The PDK used here is ASAP7 with modified .lib files: the timing, capacitance and power values were changed, while the .lef, .gds and wire RC files are unchanged. All results below are for the modified .lib, and differ from what the original PDK gives.

==> src/rtl/bin_to_bcd_pkg.sv <==
// Shared types and elaboration helpers for the sequential binary-to-BCD converter.
package bin_to_bcd_pkg;

    localparam int unsigned BCD_DIGIT_W = 4;

    typedef enum logic [1:0] {
        IDLE  = 2'd0,
        SHIFT = 2'd1,
        DONE  = 2'd2
    } state_t;

    // Decimal digits needed to represent 2**bin_w - 1.
    function automatic int unsigned min_bcd_digits(input int unsigned bin_w);
        longint unsigned max_val;
        int unsigned     digits;
        max_val = (64'd1 << bin_w) - 64'd1;
        digits  = 1;
        for (int i = 0; i < 20; i++) begin
            max_val = max_val / 64'd10;
            if (max_val != 64'd0) begin
                digits++;
            end
        end
        return digits;
    endfunction

endpackage

==> src/rtl/bcd_add3.sv <==
// Double-dabble correction cell: adds 3 to a BCD digit that is 5 or more.
module bcd_add3
    import bin_to_bcd_pkg::*;
(
    input  logic [BCD_DIGIT_W-1:0] dig,
    output logic [BCD_DIGIT_W-1:0] adj_c
);

    always_comb begin
        adj_c = dig;
        if (dig >= BCD_DIGIT_W'(5)) begin
            adj_c = dig + BCD_DIGIT_W'(3);
        end
    end

endmodule

==> src/rtl/bin_to_bcd_seq.sv <==
// Iterative double-dabble converter, one input bit per cycle, start/valid handshake.
// Optional two's-complement input with a neg output when BIN_TO_BCD_SIGNED_EN is defined.
module bin_to_bcd_seq
    import bin_to_bcd_pkg::*;
#(
    parameter int unsigned BIN_W  = 8,
    parameter int unsigned DIGITS = 3
) (
    input  logic                          clk,
    input  logic                          rst,
    input  logic                          start,
    input  logic [BIN_W-1:0]              bin,
    output logic                          ready,
    output logic                          busy,
    output logic                          valid,
    output logic [BCD_DIGIT_W*DIGITS-1:0] bcd
`ifdef BIN_TO_BCD_SIGNED_EN
    ,
    output logic                          neg
`endif
);

    localparam int unsigned BCD_W = BCD_DIGIT_W * DIGITS;
    localparam int unsigned SR_W  = BCD_W + BIN_W;
    localparam int unsigned CNT_W = $clog2(BIN_W + 1);
`ifdef BIN_TO_BCD_SIGNED_EN
    localparam int unsigned MAG_W = BIN_W - 1;
`else
    localparam int unsigned MAG_W = BIN_W;
`endif

    if (BIN_W < 2) begin : g_bin_w_check
        $error("bin_to_bcd_seq: BIN_W must be at least 2");
    end
    if (DIGITS < min_bcd_digits(MAG_W)) begin : g_digits_check
        $error("bin_to_bcd_seq: DIGITS too small for BIN_W");
    end

    state_t             state, state_next;
    logic [SR_W-1:0]    sr, sr_next;
    logic [CNT_W-1:0]   cnt, cnt_next;
    logic [BCD_W-1:0]   bcd_next;
    logic [BCD_W-1:0]   corr;
    logic [BIN_W-1:0]   load_val;
    logic               valid_next;
    logic               ready_next;
    logic               busy_next;
`ifdef BIN_TO_BCD_SIGNED_EN
    logic               neg_sr, neg_sr_next;
    logic               neg_next;
`endif

    // All digits are corrected from the uncorrected register, never from each other.
    for (genvar k = 0; k < DIGITS; k++) begin : g_add3
        bcd_add3 u_add3 (
            .dig   (sr[BIN_W + BCD_DIGIT_W*k +: BCD_DIGIT_W]),
            .adj_c (corr[BCD_DIGIT_W*k +: BCD_DIGIT_W])
        );
    end

    // Operand as loaded into the shift register (magnitude in signed builds).
`ifdef BIN_TO_BCD_SIGNED_EN
    assign load_val = bin[BIN_W-1] ? ((~bin) + BIN_W'(1)) : bin;
`else
    assign load_val = bin;
`endif

    always_comb begin
        state_next = state;
        sr_next    = sr;
        cnt_next   = cnt;
        bcd_next   = bcd;
        valid_next = 1'b0;
`ifdef BIN_TO_BCD_SIGNED_EN
        neg_sr_next = neg_sr;
        neg_next    = neg;
`endif
        unique case (state)
            IDLE, DONE: begin
                state_next = IDLE;
                if (start) begin
                    sr_next    = {BCD_W'(0), load_val};
                    cnt_next   = CNT_W'(BIN_W);
                    state_next = SHIFT;
`ifdef BIN_TO_BCD_SIGNED_EN
                    neg_sr_next = bin[BIN_W-1];
`endif
                end
            end
            SHIFT: begin
                sr_next  = SR_W'({corr, sr[BIN_W-1:0], 1'b0});
                cnt_next = cnt - CNT_W'(1);
                if (cnt == CNT_W'(1)) begin
                    bcd_next   = sr_next[SR_W-1 -: BCD_W];
                    valid_next = 1'b1;
                    state_next = DONE;
`ifdef BIN_TO_BCD_SIGNED_EN
                    neg_next = neg_sr;
`endif
                end
            end
            default: state_next = IDLE;
        endcase
        ready_next = (state_next != SHIFT);
        busy_next  = (state_next == SHIFT);
    end

    always_ff @(posedge clk) begin
        if (rst) begin
            state <= IDLE;
            sr    <= '0;
            cnt   <= '0;
            bcd   <= '0;
            valid <= 1'b0;
            ready <= 1'b1;
            busy  <= 1'b0;
        end else begin
            state <= state_next;
            sr    <= sr_next;
            cnt   <= cnt_next;
            bcd   <= bcd_next;
            valid <= valid_next;
            ready <= ready_next;
            busy  <= busy_next;
        end
    end

`ifdef BIN_TO_BCD_SIGNED_EN
    always_ff @(posedge clk) begin
        if (rst) begin
            neg_sr <= 1'b0;
            neg    <= 1'b0;
        end else begin
            neg_sr <= neg_sr_next;
            neg    <= neg_next;
        end
    end
`endif

endmodule

==> config.mk <==
export PLATFORM = asap7
export DESIGN_NAME = bin_to_bcd_seq
export DESIGN_NICKNAME = d
export VERILOG_FILES = /design/src/rtl/bin_to_bcd_pkg.sv /design/src/rtl/bcd_add3.sv /design/src/rtl/bin_to_bcd_seq.sv
export SDC_FILE = /design/constraint.sdc
export NUM_CORES = 1
export LEC_CHECK = 0
export BUFFER_PORTS_ARGS = -buffer_cell BUFx2_ASAP7_75t_R
export CORE_UTILIZATION = 52
export CORNER = WC
export CTS_CLUSTER_SIZE = 12
export DETAILED_ROUTE_END_ITERATION = 10
export GPL_ROUTABILITY_DRIVEN = 0
export GPL_TIMING_DRIVEN = 0
export PLACE_DENSITY = 0.75
export SLEW_MARGIN = 10
export SYNTH_ARGS = -nofsm -noshare
export SYNTH_HDL_FRONTEND = slang
export SYNTH_SLANG_ARGS = --single-unit
export WC_NLDM_LIB_FILES = /design/modified/asap7sc7p5t_AO_RVT_SS_nldm_211120.lib /design/modified/asap7sc7p5t_INVBUF_RVT_SS_nldm_220122.lib /design/modified/asap7sc7p5t_OA_RVT_SS_nldm_211120.lib /design/modified/asap7sc7p5t_SIMPLE_RVT_SS_nldm_211120.lib /design/modified/asap7sc7p5t_SEQ_RVT_SS_nldm_220123.lib
==> constraint.sdc <==
# times in ps, capacitances in fF
create_clock -name clk -period 445 [get_ports clk]
set_input_delay 89 -clock clk [delete_from_list [all_inputs] [get_ports clk]]
set_output_delay 89 -clock clk [all_outputs]
set_load 1 [all_outputs]
==> asap7_excerpts/config.mk <==
# Some lines of asap7/config.mk
# A value set with ?= is a default, which the design's own settings replace.
export DONT_USE_CELLS          = *x1p*_ASAP7* *xp*_ASAP7*
export DONT_USE_CELLS          += SDF* ICG*
export MIN_ROUTING_LAYER       ?= M2
export MIN_CLK_ROUTING_LAYER   ?= M4
export MAX_ROUTING_LAYER       ?= M7
==> asap7_excerpts/tech.lef <==
# Some lines of asap7/lef/asap7_tech_1x_201209.lef
LAYER M2
  TYPE ROUTING ;
  DIRECTION HORIZONTAL ;
  WIDTH 0.018 ;
  PITCH 0.045 0.036 ;
END M2
LAYER M3
  TYPE ROUTING ;
  DIRECTION VERTICAL ;
  PITCH 0.036 ;
  WIDTH 0.018 ;
END M3
LAYER M4
  TYPE ROUTING ;
  DIRECTION HORIZONTAL ;
  PITCH 0.048 ;
  WIDTH 0.024 ;
END M4
LAYER M5
  TYPE ROUTING ;
  DIRECTION VERTICAL ;
  PITCH 0.048 ;
  WIDTH 0.024 ;
END M5
LAYER M6
  TYPE ROUTING ;
  DIRECTION HORIZONTAL ;
  PITCH 0.064 ;
  WIDTH 0.032 ;
END M6
LAYER M7
  TYPE ROUTING ;
  DIRECTION VERTICAL ;
  PITCH 0.064 ;
  WIDTH 0.032 ;
  TYPE ROUTING ;
  DIRECTION VERTICAL ;
END M7
# Some lines of asap7/lef/asap7sc7p5t_28_R_1x_220121a.lef
SITE asap7sc7p5t
  CLASS CORE ;
  SIZE 0.054 BY 0.270 ;
END asap7sc7p5t
==> asap7_excerpts/setRC.tcl <==
# Some lines of asap7/setRC.tcl
# Resistance in kohm and capacitance in fF, per um of wire. Final timing uses extracted values instead.
set_layer_rc -layer M2 -resistance 4.62311E-02 -capacitance 1.84542E-01
set_layer_rc -layer M3 -resistance 3.63251E-02 -capacitance 1.53955E-01
set_layer_rc -layer M4 -resistance 2.03083E-02 -capacitance 1.89434E-01
set_layer_rc -layer M5 -resistance 1.93005E-02 -capacitance 1.71593E-01
set_layer_rc -layer M6 -resistance 1.18619E-02 -capacitance 1.76146E-01
set_layer_rc -layer M7 -resistance 1.25311E-02 -capacitance 1.47030E-01
set_wire_rc -signal -resistance 3.23151E-02 -capacitance 1.73323E-01
set_wire_rc -clock -resistance 5.13971E-02 -capacitance 1.44549E-01
==> asap7_excerpts/modified/cells.lib <==
/* modified .lib (not the original values) */
/* An excerpt, not the whole library; the values are the modified ones that the flow read. Cells:
   for some kinds of gate, the type with the most total area after synthesis of run 1. Some cells of
   the worst setup path after synthesis of run 1 are included. Delay tables are given for some arcs
   of that path, cut to the rows and columns near its slews and loads. Where several tables fit an
   arc's edges, the slowest sets its delay; tables that set no delay on this path are left out. The
   other tables are samples, cut to their first index points. All files have the units and
   conditions of the first. Everything else is left out. */
/* /design/modified/asap7sc7p5t_AO_RVT_SS_nldm_211120.lib (modified) */
library (asap7sc7p5t_AO_RVT_SS_nldm_211120) {
  delay_model : table_lookup;
  capacitive_load_unit (1,ff);
  leakage_power_unit : "1pW";
  time_unit : "1ps";
  voltage_unit : "1V";
  nom_voltage : 0.63;
  lu_table_template (delay_template_7x7_x1) {
    variable_1 : input_net_transition;
    variable_2 : total_output_net_capacitance;
  }
  power_lut_template (power_template_7x7_x1) {
    variable_1 : input_transition_time;
    variable_2 : total_output_net_capacitance;
  }
  cell (AO21x1_ASAP7_75t_R) {
    area : 0.08748;
    leakage_power () {
      value : 941.386;
    }
    pin (Y) {
      direction : output;
      function : "(A1 * A2) + (B)";
      timing () {
        related_pin : "B";
        timing_sense : positive_unate;
        timing_type : combinational;
        when : "(!A1 * A2)";
        cell_fall (delay_template_7x7_x1) {
          index_1 ("20, 40, 80");
          index_2 ("0.72, 1.44");
          values ( \
            "43.9749, 49.8126", \
            "49.9053, 55.7461", \
            "58.4643, 64.7283" \
          );
        }
      }
      internal_power () {
        related_pin : "B";
        when : "(!A1 * !A2)";
        rise_power (power_template_7x7_x1) {
          index_1 ("5, 10");
          index_2 ("0.72, 1.44, 2.88");
          values ( \
            "0.0883471, 0.0912453, 0.0934602", \
            "0.085788, 0.0887983, 0.0912225" \
          );
        }
      }
    }
    pin (A1) {
      direction : input;
      capacitance : 0.601972;
    }
    pin (A2) {
      direction : input;
      capacitance : 0.618055;
    }
    pin (B) {
      direction : input;
      capacitance : 0.619095;
    }
  }
}
/* /design/modified/asap7sc7p5t_INVBUF_RVT_SS_nldm_220122.lib (modified) */
library (asap7sc7p5t_INVBUF_RVT_SS_nldm_211120) {
  lu_table_template (delay_template_7x7_x1) {
    variable_1 : input_net_transition;
    variable_2 : total_output_net_capacitance;
  }
  power_lut_template (power_template_7x7_x1) {
    variable_1 : input_transition_time;
    variable_2 : total_output_net_capacitance;
  }
  cell (BUFx12f_ASAP7_75t_R) {
    area : 0.26244;
    leakage_power () {
      value : 4978.78;
    }
    pin (Y) {
      direction : output;
      function : "A";
    }
    pin (A) {
      direction : input;
      capacitance : 2.45864;
    }
  }
  cell (BUFx6f_ASAP7_75t_R) {
    area : 0.1458;
    pin (Y) {
      direction : output;
      function : "A";
      timing () {
        related_pin : "A";
        timing_sense : positive_unate;
        timing_type : combinational;
        cell_fall (delay_template_7x7_x1) {
          index_1 ("10, 20, 40");
          index_2 ("5.76, 11.52");
          values ( \
            "45.829, 54.7629", \
            "51.508, 60.541", \
            "62.5539, 71.5395" \
          );
        }
      }
    }
    pin (A) {
      direction : input;
      capacitance : 1.26474;
    }
  }
  cell (INVx1_ASAP7_75t_R) {
    area : 0.04374;
    leakage_power () {
      value : 275.792;
    }
    pin (Y) {
      direction : output;
      function : "!A";
      timing () {
        related_pin : "A";
        timing_sense : negative_unate;
        timing_type : combinational;
        cell_rise (delay_template_7x7_x1) {
          index_1 ("5, 10, 20");
          index_2 ("0.72, 1.44");
          values ( \
            "16.3944, 24.1284", \
            "19.3141, 27.1014", \
            "25.0965, 33.0475" \
          );
        }
      }
      internal_power () {
        related_pin : "A";
        rise_power (power_template_7x7_x1) {
          index_1 ("5, 10, 20");
          index_2 ("0.72, 1.44");
          values ( \
            "0.0939608, 0.0954113", \
            "0.0912748, 0.0933424", \
            "0.0881972, 0.0896266" \
          );
        }
      }
    }
    pin (A) {
      direction : input;
      capacitance : 0.671369;
    }
  }
}
/* /design/modified/asap7sc7p5t_OA_RVT_SS_nldm_211120.lib (modified) */
library (asap7sc7p5t_OA_RVT_SS_nldm_211120) {
  lu_table_template (delay_template_7x7_x1) {
    variable_1 : input_net_transition;
    variable_2 : total_output_net_capacitance;
  }
  cell (OA21x2_ASAP7_75t_R) {
    area : 0.10206;
    leakage_power () {
      value : 1197.93;
    }
    pin (Y) {
      direction : output;
      function : "(A1 * B) + (A2 * B)";
    }
    pin (A1) {
      direction : input;
      capacitance : 0.548915;
    }
    pin (A2) {
      direction : input;
      capacitance : 0.580929;
    }
    pin (B) {
      direction : input;
      capacitance : 0.568821;
    }
  }
  cell (OAI22x1_ASAP7_75t_R) {
    area : 0.1458;
    pin (Y) {
      direction : output;
      function : "(!A1 * !A2) + (!B1 * !B2)";
      timing () {
        related_pin : "B1";
        timing_sense : negative_unate;
        timing_type : combinational;
        when : "(A1 * A2 * !B2)";
        cell_rise (delay_template_7x7_x1) {
          index_1 ("10, 20, 40, 80");
          index_2 ("0.72, 1.44, 2.88");
          values ( \
            "33.2348, 41.3841, 57.5566", \
            "37.6962, 45.8417, 62.121", \
            "45.5115, 54.5621, 70.956", \
            "56.5706, 67.4999, 86.783" \
          );
        }
      }
    }
    pin (A1) {
      direction : input;
      capacitance : 1.05542;
    }
    pin (A2) {
      direction : input;
      capacitance : 1.20353;
    }
    pin (B1) {
      direction : input;
      capacitance : 0.963186;
    }
    pin (B2) {
      direction : input;
      capacitance : 1.11116;
    }
  }
}
/* /design/modified/asap7sc7p5t_SIMPLE_RVT_SS_nldm_211120.lib (modified) */
library (asap7sc7p5t_SIMPLE_RVT_SS_nldm_211120) {
  lu_table_template (delay_template_7x7_x1) {
    variable_1 : input_net_transition;
    variable_2 : total_output_net_capacitance;
  }
  cell (AND2x2_ASAP7_75t_R) {
    area : 0.08748;
    leakage_power () {
      value : 1716.43;
    }
    pin (Y) {
      direction : output;
      function : "(A * B)";
      timing () {
        related_pin : "B";
        timing_sense : positive_unate;
        timing_type : combinational;
        cell_rise (delay_template_7x7_x1) {
          index_1 ("20, 40, 80");
          index_2 ("1.44, 2.88");
          values ( \
            "38.449, 45.0788", \
            "45.8108, 52.4135", \
            "56.5913, 63.389" \
          );
        }
      }
    }
    pin (A) {
      direction : input;
      capacitance : 0.434071;
    }
    pin (B) {
      direction : input;
      capacitance : 0.475676;
    }
  }
  cell (NAND2x1_ASAP7_75t_R) {
    area : 0.08748;
    leakage_power () {
      value : 775.124;
    }
    pin (Y) {
      direction : output;
      function : "(!A) + (!B)";
      timing () {
        related_pin : "A";
        timing_sense : negative_unate;
        timing_type : combinational;
        cell_rise (delay_template_7x7_x1) {
          index_1 ("5, 10");
          index_2 ("0.72, 1.44");
          values ( \
            "25.3616, 33.4034", \
            "28.1474, 36.2583" \
          );
        }
      }
    }
    pin (A) {
      direction : input;
      capacitance : 0.91565;
    }
    pin (B) {
      direction : input;
      capacitance : 0.9152;
    }
  }
  cell (NOR2x1_ASAP7_75t_R) {
    area : 0.08748;
    leakage_power () {
      value : 554.537;
    }
    pin (Y) {
      direction : output;
      function : "(!A * !B)";
      timing () {
        related_pin : "A";
        timing_sense : negative_unate;
        timing_type : combinational;
        cell_rise (delay_template_7x7_x1) {
          index_1 ("5, 10, 20");
          index_2 ("0.72, 1.44");
          values ( \
            "20.3593, 27.1484", \
            "22.7421, 29.5816", \
            "26.8672, 33.7578" \
          );
        }
      }
    }
    pin (A) {
      direction : input;
      capacitance : 0.78037;
    }
    pin (B) {
      direction : input;
      capacitance : 0.793193;
    }
  }
  cell (OR2x2_ASAP7_75t_R) {
    area : 0.08748;
    leakage_power () {
      value : 1124.92;
    }
    pin (Y) {
      direction : output;
      function : "(A) + (B)";
      timing () {
        related_pin : "A";
        timing_sense : positive_unate;
        timing_type : combinational;
        cell_rise (delay_template_7x7_x1) {
          index_1 ("5, 10");
          index_2 ("1.44, 2.88, 5.76");
          values ( \
            "32.6008, 39.2321, 51.2342", \
            "34.9541, 41.5792, 53.619" \
          );
        }
      }
    }
    pin (A) {
      direction : input;
      capacitance : 0.501416;
    }
    pin (B) {
      direction : input;
      capacitance : 0.51603;
    }
  }
  cell (XNOR2x2_ASAP7_75t_R) {
    area : 0.16038;
    leakage_power () {
      value : 1443.18;
    }
    pin (Y) {
      direction : output;
      function : "(A * B) + (!A * !B)";
      timing () {
        related_pin : "A";
        timing_sense : positive_unate;
        timing_type : combinational;
        when : "B";
        cell_rise (delay_template_7x7_x1) {
          index_1 ("5, 10, 20");
          index_2 ("1.44, 2.88");
          values ( \
            "53.1727, 62.9858", \
            "55.3794, 65.196", \
            "59.7287, 69.5272" \
          );
        }
      }
    }
    pin (A) {
      direction : input;
      capacitance : 0.80295;
    }
    pin (B) {
      direction : input;
      capacitance : 0.764324;
    }
  }
}
/* /design/modified/asap7sc7p5t_SEQ_RVT_SS_nldm_220123.lib (modified) */
library (asap7sc7p5t_SEQ_RVT_SS_nldm_220123) {
  lu_table_template (delay_template_7x7) {
    variable_1 : input_net_transition;
    variable_2 : total_output_net_capacitance;
  }
  power_lut_template (passive_power_template_7x1) {
    variable_1 : input_transition_time;
  }
  cell (DFFHQNx1_ASAP7_75t_R) {
    area : 0.2916;
    leakage_power () {
      value : 2424.14;
    }
    pin (QN) {
      direction : output;
      function : "IQN";
      timing () {
        related_pin : "CLK";
        timing_sense : non_unate;
        timing_type : rising_edge;
        cell_fall (delay_template_7x7) {
          index_1 ("5, 10");
          index_2 ("1.44, 2.88, 5.76");
          values ( \
            "83.4316, 97.5558, 118.119", \
            "85.3849, 99.5232, 120.092" \
          );
        }
      }
    }
    pin (CLK) {
      direction : input;
      capacitance : 0.388575;
      internal_power () {
        when : "(!D * !QN)";
        fall_power (passive_power_template_7x1) {
          index_1 ("5, 10, 20");
          values ( \
            "0.789778, 0.786098, 0.778929" \
          );
        }
      }
    }
    pin (D) {
      direction : input;
      capacitance : 0.456512;
    }
    ff (IQN,IQNN) {
      clocked_on : "CLK";
      next_state : "!D";
    }
  }
}
Results with the modified .lib:
Cells and area after synthesis of run 1, for the excerpt's cell types
Instances and area
  DFFHQNx1: number 40, area 11.664 um^2
  AO21x1: number 18, area 1.575 um^2
  INVx1: number 35, area 1.531 um^2
  NAND2x1: number 13, area 1.137 um^2
  NOR2x1: number 11, area 0.962 um^2
  OA21x2: number 9, area 0.919 um^2
  AND2x2: number 9, area 0.787 um^2
  OAI22x1: number 5, area 0.729 um^2
  OR2x2: number 7, area 0.612 um^2
  BUFx12f: number 2, area 0.525 um^2
  XNOR2x2: number 2, area 0.321 um^2
  BUFx6f: number 2, area 0.292 um^2
  types not in the excerpt (17): number 67, area 7.611 um^2
  all cells: number 220, area 28.664 um^2

Cell delays on the worst setup path before layout of run 1
OpenSTA, ideal clock, no wires.
Start of the path
  path kind: reg2reg
  launch clock arrival: 0.0 ps
Arc by arc
  DFFHQNx1: pins CLK->QN, transitions rise->fall, slew at the input 0.0 ps, fanout 5, load capacitance 4.04 fF, cell delay 103.9 ps, arrival at the output 103.9 ps
  AND2x4: pins A->Y, transitions fall->fall, slew at the input 71.0 ps, fanout 10, load capacitance 4.73 fF, cell delay 62.5 ps, arrival at the output 166.4 ps
  AO21x1: pins B->Y, transitions fall->fall, slew at the input 25.0 ps, fanout 1, load capacitance 1.26 fF, cell delay 49.9 ps, arrival at the output 216.2 ps
  BUFx6f: pins A->Y, transitions fall->fall, slew at the input 27.3 ps, fanout 10, load capacitance 9.31 fF, cell delay 61.1 ps, arrival at the output 277.3 ps
  BUFx12f: pins A->Y, transitions fall->fall, slew at the input 36.8 ps, fanout 10, load capacitance 8.10 fF, cell delay 58.0 ps, arrival at the output 335.3 ps
  OAI22x1: pins B1->Y, transitions fall->rise, slew at the input 24.7 ps, fanout 1, load capacitance 0.48 fF, cell delay 36.7 ps, arrival at the output 372.0 ps
  AND2x2: pins B->Y, transitions rise->rise, slew at the input 71.7 ps, fanout 1, load capacitance 0.46 fF, cell delay 49.7 ps, arrival at the output 421.8 ps
At the end point
  arrival: 421.8 ps
  data required time: 413.6 ps
  slack: -8.1 ps

Results with the modified .lib:
==> summary.txt, run 1 <==
======================================================================================================
Starting density of the core ............................................................        53.1%
Finished Cell Area ......................................................................     34.8 µm²
Critical path arrival ...................................................................       613 ps
Most frequent cells in the layout ....................................................... BUFx2_ASAP7_75t_R (40), DFFHQNx1_ASAP7_75t_R (40), INVx1_ASAP7_75t_R (33)
Count of routing violations after the opening detailed-route iteration ..................           36
Clk Latency, worst-skew pair ............................................................       136 ps
Setup slack after layout ................................................................     -58.7 ps
Half-perimeter wire length after detailed placement .....................................       338 µm
Outcome ................................................................................. finished with violations
Slew HR .................................................................................        39.5%
Crit. End Element .......................................................................     register
Total global-route track usage ..........................................................        7.31%
Peak ir drop on the vdd network .........................................................      1.74 mV
Die span in y ...........................................................................      9.42 µm
Setup repair after global routing missed its margin .....................................         true
Drt drc .................................................................................            0
Number of buffers on the longest clock path .............................................            2
Count of standard-cell rows .............................................................           27
Final Critical Period ...................................................................       504 ps
Placed Cells ............................................................................          298
Net count reported at finish ............................................................          277
Final worst-path cycle share ............................................................         113%
TritonCTS clock tree ....................................................................         done
Final Slew Violations ...................................................................            0
Worst clock skew ........................................................................      13.6 ps
Routed vias .............................................................................         2047
Wire length reported by the detailed router .............................................       505 µm
Number of CTS-inserted buffers ..........................................................            5
Layout Cells excl Fill ..................................................................          321
Synth-to-layout area growth .............................................................        21.6%
Post-detailed-route count of antenna-violating nets .....................................            0
Internal power ..........................................................................       192 µW
Post-synthesis instance area ............................................................     28.7 µm²
Dpl ws ..................................................................................     -43.7 ps
Upper clock frequency limit .............................................................     1990 MHz
Static Leak .............................................................................     0.273 µW
Core outline area .......................................................................     53.9 µm²
Post-synthesis cell type count ..........................................................           29
Die outline width .......................................................................      9.42 µm
Count of final hold-check violations ....................................................            0
Synthesis-stage register bit count ......................................................           40
Final setup violating endpoints .........................................................           34
Power density normalized to cell area ...................................................  6760 nW/µm²
Die outline area ........................................................................     88.8 µm²
H-tree Lvls .............................................................................            2
Synthesis Warnings ......................................................................            1
Average size of a mapped cell ...........................................................    0.130 µm²
Switching part of the total .............................................................        18.5%
Instance count of the mapped netlist ....................................................          220
Largest net degree at the start of global routing .......................................           13
Util after Layout .......................................................................        64.6%
Avg Vias per Cell .......................................................................         6.38
Critical setup path kind ................................................................      reg2reg
Sequential fraction of the synthesis area ...............................................        40.7%
Total overflow reported by the global router ............................................            0
Clock transition at the register clock pins on the worst setup and hold paths after CTS .        87 ps
Net switching power .....................................................................      43.6 µW
Transition time at the pin with the least slew margin ...................................       194 ps
Global-route wire length before repair ..................................................       835 µm
First-pass DRT Iterations ...............................................................            4
Tightest Hold Check Type ................................................................       in2reg
Synthesized net count ...................................................................          231
Antenna diode instance count ............................................................            0
Critical Path Source Type ...............................................................     register
Violations in the final reports ......................................................... setup timing
Sequential Power Share ..................................................................        66.9%
CTS root buf ............................................................................ BUFx2_ASAP7_75t_R
Quantity of I/O buffers inserted on ports ...............................................           24
Worst hold slack across all endpoints ...................................................      10.2 ps
Number of buffers added to fix hold violations after cts ................................            0
TritonCTS sink count ....................................................................           40
CP required .............................................................................       555 ps
Share of cells above drive strength 1 ...................................................        38.6%
Clock network fraction of total power ...................................................        18.0%
Maximum capacitance violations ..........................................................            0
Via count of the first global-routing pass ..............................................         1969
Maximum fanout along the worst path .....................................................            5
Drt wl/cell .............................................................................      1.57 µm
Post-place instance area ................................................................     32.0 µm²
Number of fill cells in the layout ......................................................          308
Boundary pin count ......................................................................           26
Gate power share ........................................................................        15.1%
======================================================================================================
routing by layer:
metal / part of all wire [%] / vias to the layer above / global-route usage [%] / wire length [µm]
M7: 0 / - / 0 / 0
M5: 4.0 / 0 / 2.63 / 20
M1: - / 836 / - / -
M6: 0 / 0 / 0 / 0
M3: 49 / 74 / 14.4 / 248
M2: 41 / 1117 / 16.0 / 207
M4: 5.5 / 20 / 2.38 / 28
synthesized netlist by cell type (all sizes together):
master / instances / area, µm²
AND2: 10 / 0.933
AND3: 7 / 0.612
AND4: 7 / 0.714
AND5: 1 / 0.117
AO21: 18 / 1.57
AO221: 1 / 0.146
AO32: 9 / 1.05
AOI21: 9 / 1.05
AOI211: 9 / 1.57
BUF: 12 / 1.43
DFFHQN: 40 / 11.7
INV: 37 / 1.65
NAND2: 14 / 1.28
NOR2: 12 / 1.11
OA21: 9 / 0.919
OA211: 4 / 0.467
OAI22: 5 / 0.729
OR2: 7 / 0.612
OR3: 5 / 0.437
OR5: 1 / 0.117
XNOR2: 2 / 0.321
XOR2: 1 / 0.160
sequential cells by signal, indices dropped and copies added (netlist names):
signal,cells
busy,1
bcd,12
state,1
sr,20
ready,1
valid,1
cnt,4
final timing paths:
kind	start	to	slack (ps)	cells past startpoint
worst max-delay path	busy	sr[3]	-59	7
worst min-delay path	rst	valid	10	2
worst max register to register	busy	sr[3]	-59	7
worst min register to register	bcd[2]	bcd[2]	100	1
worst max-delay path: stages, from the launching register on:
cell                  delay [ps]
DFFHQNx1_ASAP7_75t_R         121
BUFx3_ASAP7_75t_R             69
AND2x4_ASAP7_75t_R            38
AO21x1_ASAP7_75t_R            47
BUFx6f_ASAP7_75t_R            60
BUFx6f_ASAP7_75t_R            55
NOR2x1_ASAP7_75t_R            24
OA21x2_ASAP7_75t_R            62
repair_timing:
| item | in CTS | in global routing |
|---|---|---|
| setup buffers | 9 | 4 |
| resized for setup | 14 | 8 |
| gates cloned | 3 | 0 |
| setup endpoints to repair | 30 | 44 |
| pin swaps | 3 | 5 |
power groups by stage:
stage	combinational (µW)	sequential [µW]	clock (µW)
finish	35.6	158	42.3
global route	37.1	158	45.3
CTS	34.8	158	43.0
detailed placement	27.9	163	0
global placement	27.8	163	0
floorplan	22.9	163	0
area by class of cell:
class,instances,area [µm²],share of cell area (%)
Multi-Input combinational cell,131,14.3,41.0
Sequential cell,40,11.7,33.5
Timing Repair Buffer,40,3.57,10.3
Inverter,37,1.68,4.81
Tap cell,54,1.57,4.52
Buffer,11,1.47,4.23
Clock buffer,7,0.554,1.59
Clock inverter,1,0.0583,0.167
cells by family after synthesis:
kind of cell,synth area share [%]
AO/OA/AOI/OAI,26.2
buffers and inverters,10.7
XOR/XNOR,1.68
AND/OR/NAND/NOR,20.7
flip-flops,40.7
through the flow:
step	power, µW	setup TNS (ps)
2_1_floorplan	186	-8.34
3_3_place_gp	191	-410
3_5_place_dp	191	-417
4_1_cts	235	-1292
5_1_grt	240	-1678
6_report	235	-1350
Note: power is estimated with default switching activity, not from simulation.
==> inputs of run 2 (changes only) <==
--- a/config.mk
+++ b/config.mk
@@ -6,13 +6,16 @@
 export NUM_CORES = 1
 export LEC_CHECK = 0
 export BUFFER_PORTS_ARGS = -buffer_cell BUFx2_ASAP7_75t_R
-export CORE_UTILIZATION = 52
+export CELL_PAD_IN_SITES_DETAIL_PLACEMENT = 0
+export CELL_PAD_IN_SITES_GLOBAL_PLACEMENT = 1
+export CORE_UTILIZATION = 41
 export CORNER = WC
 export CTS_CLUSTER_SIZE = 12
 export DETAILED_ROUTE_END_ITERATION = 10
 export GPL_ROUTABILITY_DRIVEN = 0
 export GPL_TIMING_DRIVEN = 0
-export PLACE_DENSITY = 0.75
+export PLACE_DENSITY = 0.74
+export SKIP_CTS_REPAIR_TIMING = 1
 export SLEW_MARGIN = 10
 export SYNTH_ARGS = -nofsm -noshare
 export SYNTH_HDL_FRONTEND = slang
Results with the modified .lib:
==> run 2 against run 1 <==
Net effect:
- the run still ends with setup timing unresolved
- non-clock buffer count rose by 7
- clock power rose by 4%
- maximum frequency fell by 3.8%
- utilization fell by 12 points
- power rose by 1.2%
- flip-flop and latch count did not move
- design area rose by 2.1%
- cell count rose by 4.4%
- count of clock-buffer cells in the layout did not move
- via count rose by 3.8%
- sequential power barely moved
- largest power group unchanged
- highest routed layer unchanged
==> summary.txt, run 2 (same netlist as run 1, synthesis figures left out) <==
======================================================================================================
Detail Route M4 WL ......................................................................        35 µm   +25%
Avg Vias per Cell .......................................................................         6.34   -0.57%
Count of routing violations after the opening detailed-route iteration ..................           45   +25%
Quantity of I/O buffers inserted on ports ...............................................           24   unchanged
Post-detailed-route count of antenna-violating nets .....................................            0   unchanged
TritonCTS clock tree ....................................................................         done
TritonCTS sink count ....................................................................           40   unchanged
Die span in y ...........................................................................      10.4 µm   +9.9%
Count of final hold-check violations ....................................................            0   unchanged
Worst clock skew ........................................................................      16.4 ps   +2.73 ps
Maximum capacitance violations ..........................................................            0   unchanged
Boundary pin count ......................................................................           26   unchanged
Leading cell type in the layout, fill and taps excluded ................................. BUFx2_ASAP7_75t_R
Clock transition at the register clock pins on the worst setup and hold paths after CTS .        85 ps   -2 ps
Antenna diode instance count ............................................................            0   unchanged
Drt drc .................................................................................            0   unchanged
Half-perimeter wire length after detailed placement .....................................       355 µm   +5.1%
Critical path arrival ...................................................................       637 ps   +24 ps
Leading registers by flop count ......................................................... sr (20), bcd (12), cnt (4)
Number of fill cells in the layout ......................................................          388   +26%
First-pass DRT Iterations ...............................................................            2   -2
Max FFs per register ....................................................................           20   unchanged
Share of cells above drive strength 1 ...................................................        39.3%   +0.70 points
Slew HR .................................................................................        41.2%   +1.7 points
Outcome ................................................................................. finished with violations
Clk Latency, worst-skew pair ............................................................       138 ps   about the same
Starting density of the core ............................................................        42.6%   -11 points
Setup slack after layout ................................................................     -78.8 ps   -20.1 ps
Largest net degree at the start of global routing .......................................           13   unchanged
Power density normalized to cell area ...................................................  6700 nW/µm²   -0.89%
Net count reported at finish ............................................................          285   +2.9%
Dpl ws ..................................................................................     -44.8 ps   -1.12 ps
Crit. End Element .......................................................................     register
Routed vias .............................................................................         2124   +3.8%
Final setup violating endpoints .........................................................           24   -29%
Layout Cells excl Fill ..................................................................          335   +4.4%
Core outline area .......................................................................     67.4 µm²   +25%
Upper clock frequency limit .............................................................     1910 MHz   -3.8%
Final worst-path cycle share ............................................................         118%   +4.5 points
Total overflow reported by the global router ............................................            0   unchanged
Total global-route track usage ..........................................................        6.07%   -1.2 points
Tightest Hold Check Type ................................................................       in2reg
Placed Cells ............................................................................          304   +2.0%
Finished Cell Area ......................................................................     35.6 µm²   +2.1%
Wire length reported by the detailed router .............................................       550 µm   +8.9%
Final Slew Violations ...................................................................            0   unchanged
Global-route wire length before repair ..................................................       849 µm   +1.7%
Register with the highest flop count ....................................................           sr
Critical setup path kind ................................................................      reg2reg
M3 wirelength from detailed routing .....................................................       264 µm   +6.5%
Setup repair after global routing missed its margin .....................................         true
Violations in the final reports ......................................................... setup timing
CP required .............................................................................       558 ps   +4 ps
Number of buffers on the longest clock path .............................................            2   unchanged
CTS root buf ............................................................................ BUFx2_ASAP7_75t_R
Count of standard-cell rows .............................................................           30   +11%
Critical Path Source Type ...............................................................     register
Setup slack of the most critical reg-to-reg path ........................................       -79 ps   -20 ps
Routed length on M2 .....................................................................       229 µm   +11%
Synth-to-layout area growth .............................................................        24.1%
Drt wl/cell .............................................................................      1.64 µm   +4.4%
Via count of the first global-routing pass ..............................................         1893   -3.9%
H-tree Lvls .............................................................................            2   unchanged
Number of CTS-inserted buffers ..........................................................            5   unchanged
Post-place instance area ................................................................     32.2 µm²   +0.55%
Die outline width .......................................................................      10.4 µm   +9.9%
Transition time at the pin with the least slew margin ...................................       188 ps   -5.43 ps
Final Critical Period ...................................................................       524 ps   +20.1 ps
Util after Layout .......................................................................        52.8%   -12 points
Peak ir drop on the vdd network .........................................................      1.58 mV   -9.2%
Static Leak .............................................................................     0.277 µW   +1.6%
Maximum fanout along the worst path .....................................................           10   +5
Die outline area ........................................................................      107 µm²   +21%
Most frequent cells in the layout ....................................................... BUFx2_ASAP7_75t_R (47), DFFHQNx1_ASAP7_75t_R (40), INVx1_ASAP7_75t_R (36)
======================================================================================================
run 2: power breakdown:
group          internal, µW  switching [µW]  total [µW]
sequential              154            3.05         158
combinational          20.5            15.8        36.4
clock                  18.8            25.4        44.2
run 2: cell type report:
cell class	count	area, µm²	share of cell area (%)
clock buffers	7	0.598	1.68
plain buffers	12	1.55	4.34
well taps	60	1.75	4.92
flip-flops and latches	40	11.7	32.8
multi-input cells	132	14.4	40.4
inverters	37	1.65	4.63
clock inverters	1	0.0437	0.123
repair buffers	46	3.97	11.1
run 2: through the flow:
| step | TNS (ps) | hold WS, ps | total power, µW |
|---|---|---|---|
| floorplan | -8.34 | 97.9 | 186 |
| global placement | -478 | 101 | 192 |
| detailed placement | -456 | 101 | 192 |
| CTS | -603 | 8.91 | 231 |
| global route | -1952 | 7.22 | 244 |
| finish | -1520 | 11.1 | 238 |
run 2: worst paths after layout:
kind,from,cells past startpoint,endpoint
setup / recovery,busy,7,sr[8]
hold / removal,rst,2,valid
setup reg to reg,busy,7,sr[8]
hold reg to reg,bcd[3],1,bcd[3]
run 2: worst max-delay path: stages, from the launching register on:
cell                  delay (ps)
DFFHQNx1_ASAP7_75t_R         131
BUFx3_ASAP7_75t_R             73
AND2x4_ASAP7_75t_R            44
AO21x1_ASAP7_75t_R            51
BUFx6f_ASAP7_75t_R            59
BUFx12f_ASAP7_75t_R           58
OAI22x1_ASAP7_75t_R           39
AND2x2_ASAP7_75t_R            47
run 2: per-layer routing:
layer,part of all wire (%),global-route usage (%)
M2,42,13.7
M3,48,11.6
M4,6.4,2.01
M5,3.6,2.36
M6,0,0
M7,0,0
==> inputs of run 3 (changes only) <==
==> constraint.sdc (replaced) <==
# times in ps, capacitances in fF
create_clock -name clk -period 445 [get_ports clk]
set_input_delay 44.5 -clock clk [delete_from_list [all_inputs] [get_ports clk]]
set_output_delay 44.5 -clock clk [all_outputs]
set_load 1 [all_outputs]
Results with the modified .lib:
==> run 3 against run 2 <==
Net effect:
- the flow still finishes with violations (setup timing)
- setup slack better by 41 ps
- non-clock buffer count is 1 lower
- maximum frequency is 8.6% higher
- die area stayed put
- first-iteration DRC count stayed put
- flip-flop and latch count stayed put
- routed wire length is 3.5% lower
- combinational power hardly changed
- cell count is 0.60% lower
- design area is 0.94% lower
- critical path type unchanged
- highest routed layer unchanged
==> summary.txt, run 3 (same netlist as run 1, synthesis figures left out) <==
======================================================================================================
First-pass DRT Iterations ...............................................................            4   +2
Startpoint of the most critical register-to-register path ...............................         busy
Die span in y ...........................................................................      10.4 µm   unchanged
Largest net degree at the start of global routing .......................................           13   unchanged
Crit-path max cell delay ................................................................       136 ps   +5 ps
Slowest stage cell, crit path ........................................................... DFFHQNx1_ASAP7_75t_R
Max FFs per register ....................................................................           20   unchanged
Hold EP .................................................................................        valid
Clk Latency, worst-skew pair ............................................................       137 ps   about the same
Core outline area .......................................................................     67.4 µm²   unchanged
Avg Vias per Cell .......................................................................         6.23   -1.8%
Die outline area ........................................................................      107 µm²   unchanged
Total overflow reported by the global router ............................................            0   unchanged
Global-route wire length before repair ..................................................       849 µm   unchanged
Via count of the first global-routing pass ..............................................         1893   unchanged
Final setup violating endpoints .........................................................           35   +46%
Layout Cells excl Fill ..................................................................          333   -0.60%
Number of fill cells in the layout ......................................................          385   -0.77%
Static Leak .............................................................................     0.270 µW   -2.5%
Transition time at the pin with the least slew margin ...................................       186 ps   -2.26 ps
CP required .............................................................................       557 ps   about the same
Final Critical Period ...................................................................       482 ps   -41.3 ps
H-tree Lvls .............................................................................            2   unchanged
Number of buffers on the longest clock path .............................................            2   unchanged
Quantity of I/O buffers inserted on ports ...............................................           24   unchanged
M3 wirelength from detailed routing .....................................................       248 µm   -6.1%
Drt wl/cell .............................................................................      1.59 µm   -2.9%
TritonCTS clock tree ....................................................................         done
Sequential Power Share ..................................................................        66.2%   about the same
Worst min-delay path startpoint .........................................................          rst
Count of standard-cell rows .............................................................           30   unchanged
Boundary pin count ......................................................................           26   unchanged
Synth-to-layout area growth .............................................................        22.9%
Critical Path Source Type ...............................................................     register
Hold Path Stages ........................................................................            3   +1
CP bufs+invs ............................................................................            2   -1
Leading registers by flop count ......................................................... sr (20), bcd (12), cnt (4)
Detail Route M4 WL ......................................................................        32 µm   -8.6%
Routed length on M2 .....................................................................       230 µm   +0.44%
Multi-input combinational cell area .....................................................     14.2 µm²   -1.0%
Register with the highest flop count ....................................................           sr
Net switching power .....................................................................      44.1 µW   -0.28%
CTS root buf ............................................................................ BUFx2_ASAP7_75t_R
Maximum capacitance violations ..........................................................            0   unchanged
Die outline width .......................................................................      10.4 µm   unchanged
Setup slack of the most critical reg-to-reg path ........................................       -37 ps   +41 ps
Share of cells above drive strength 1 ...................................................        38.5%   -0.81 points
Placed Cells ............................................................................          304   unchanged
Antenna diode instance count ............................................................            0   unchanged
Setup repair after global routing missed its margin .....................................         true
Crit. End Element .......................................................................     register
Slew HR .................................................................................        41.9%   +0.71 points
Switching part of the total .............................................................        18.5%   -0.043 points
Worst clock skew ........................................................................      15.3 ps   -1.07 ps
Critical path arrival ...................................................................       595 ps   -42 ps
Power density normalized to cell area ...................................................  6760 nW/µm²   +0.91%
Internal power ..........................................................................       194 µW   about the same
Most used cell along the critical path .................................................. BUFx6f_ASAP7_75t_R
Upper clock frequency limit .............................................................     2070 MHz   +8.6%
Number of CTS-inserted buffers ..........................................................            5   unchanged
Outcome ................................................................................. finished with violations
Critical setup path kind ................................................................      reg2reg
Sequential cell area ....................................................................     11.7 µm²   unchanged
Half-perimeter wire length after detailed placement .....................................       355 µm   unchanged
Leading cell type in the layout, fill and taps excluded ................................. BUFx2_ASAP7_75t_R
Net count reported at finish ............................................................          283   -0.70%
Critical path, cell by cell ............................................................. AND2x4 > AO21x1 > BUFx6f > BUFx6f > NOR2x1 > OA21x2
Total global-route track usage ..........................................................        6.07%   unchanged
Final Slew Violations ...................................................................            0   unchanged
Routed vias .............................................................................         2074   -2.4%
Gate power share ........................................................................        15.3%   about the same
Length in cells of the worst reg-to-reg path ............................................            6   -1
Kind of cell adding the most delay to the critical path .................................   flip-flops
Wire length reported by the detailed router .............................................       531 µm   -3.5%
Maximum fanout along the worst path .....................................................           10   unchanged
TritonCTS sink count ....................................................................           40   unchanged
Most frequent cells in the layout ....................................................... BUFx2_ASAP7_75t_R (47), DFFHQNx1_ASAP7_75t_R (40), INVx1_ASAP7_75t_R (36)
Count of routing violations after the opening detailed-route iteration ..................           45   unchanged
Final worst-path cycle share ............................................................         108%   -9.3 points
Clock transition at the register clock pins on the worst setup and hold paths after CTS .        85 ps   about the same
Peak ir drop on the vdd network .........................................................      1.60 mV   +1.1%
Total negative slack ....................................................................      -876 ps   +644 ps
Critical register-to-register path endpoint .............................................        sr[2]
Tightest Hold Check Type ................................................................       in2reg
Count of final hold-check violations ....................................................            0   unchanged
Violations in the final reports ......................................................... setup timing
Setup slack after layout ................................................................     -37.5 ps   +41.3 ps
Drt drc .................................................................................            0   unchanged
Starting density of the core ............................................................        42.6%   unchanged
Post-detailed-route count of antenna-violating nets .....................................            0   unchanged
Util after Layout .......................................................................        52.3%   -0.50 points
Clock network fraction of total power ...................................................        18.6%   about the same
======================================================================================================
==> run 3: changes by cell type in the layout (fill, tap and decap cells not counted), sizes merged <==
| cell | delta |
|---|---|
| AND2 | -1 |
| BUF | -1 |
==> run 3: how the worst max path moves through the flow <==
| stage | cells past startpoint | from | to |
|---|---|---|---|
| 2_1_floorplan | 6 | busy | sr[0] |
| 3_3_place_gp | 6 | busy | sr[0] |
| 3_5_place_dp | 6 | busy | sr[0] |
| 4_1_cts | 3 | busy | busy |
| 5_1_grt | 3 | busy | busy |
| 6_report | 6 | busy | sr[2] |
==> run 3: metal layers <==
layer	global-route usage, %	part of all wire (%)	vias to the layer above
M7	0	0	-
M6	0	0	0
M5	2.36	3.8	0
M4	2.01	6.0	22
M3	11.6	47	91
M2	13.7	43	1113
M1	-	-	848
==> run 3: worst register-to-register path: cells and delay by family, from the launching register on <==
kind | cells | stage delay [ps]
buf+inv | 2 | 122
simple gates | 2 | 91
compound gates | 2 | 114
flops | 1 | 136
==> run 3: power by group through the flow <==
| stage | sequential [µW] | clock, µW | combinational, µW |
|---|---|---|---|
| final | 158 | 44.2 | 36.3 |
| after global routing | 158 | 47.2 | 38.0 |
| after CTS | 158 | 45.2 | 28.2 |
| after detailed placement | 163 | 0 | 28.1 |
| after global placement | 163 | 0 | 28.1 |
| after floorplan | 163 | 0 | 22.9 |
==> run 3: area by class of cell <==
type,count,area share [%]
Buffer,11,4.18
Clock buffer,7,1.70
Clock inverter,1,0.124
Inverter,37,4.72
Multi-Input combinational cell,131,40.3
Sequential cell,40,33.1
Tap cell,60,4.96
Timing Repair Buffer,46,10.9
==> run 3: per-stage QoR <==
step	hold WS (ps)	cell area, µm²	power [µW]	worst slack (ps)
finish	6.05	35.2	238	-37.5
global route	1.15	35.2	243	-53.8
CTS	-35.6	32.9	231	-85.1
detailed placement	101	32.2	192	-28.1
global placement	101	32.2	192	-34.1
floorplan	95.2	28.7	186	-3.13
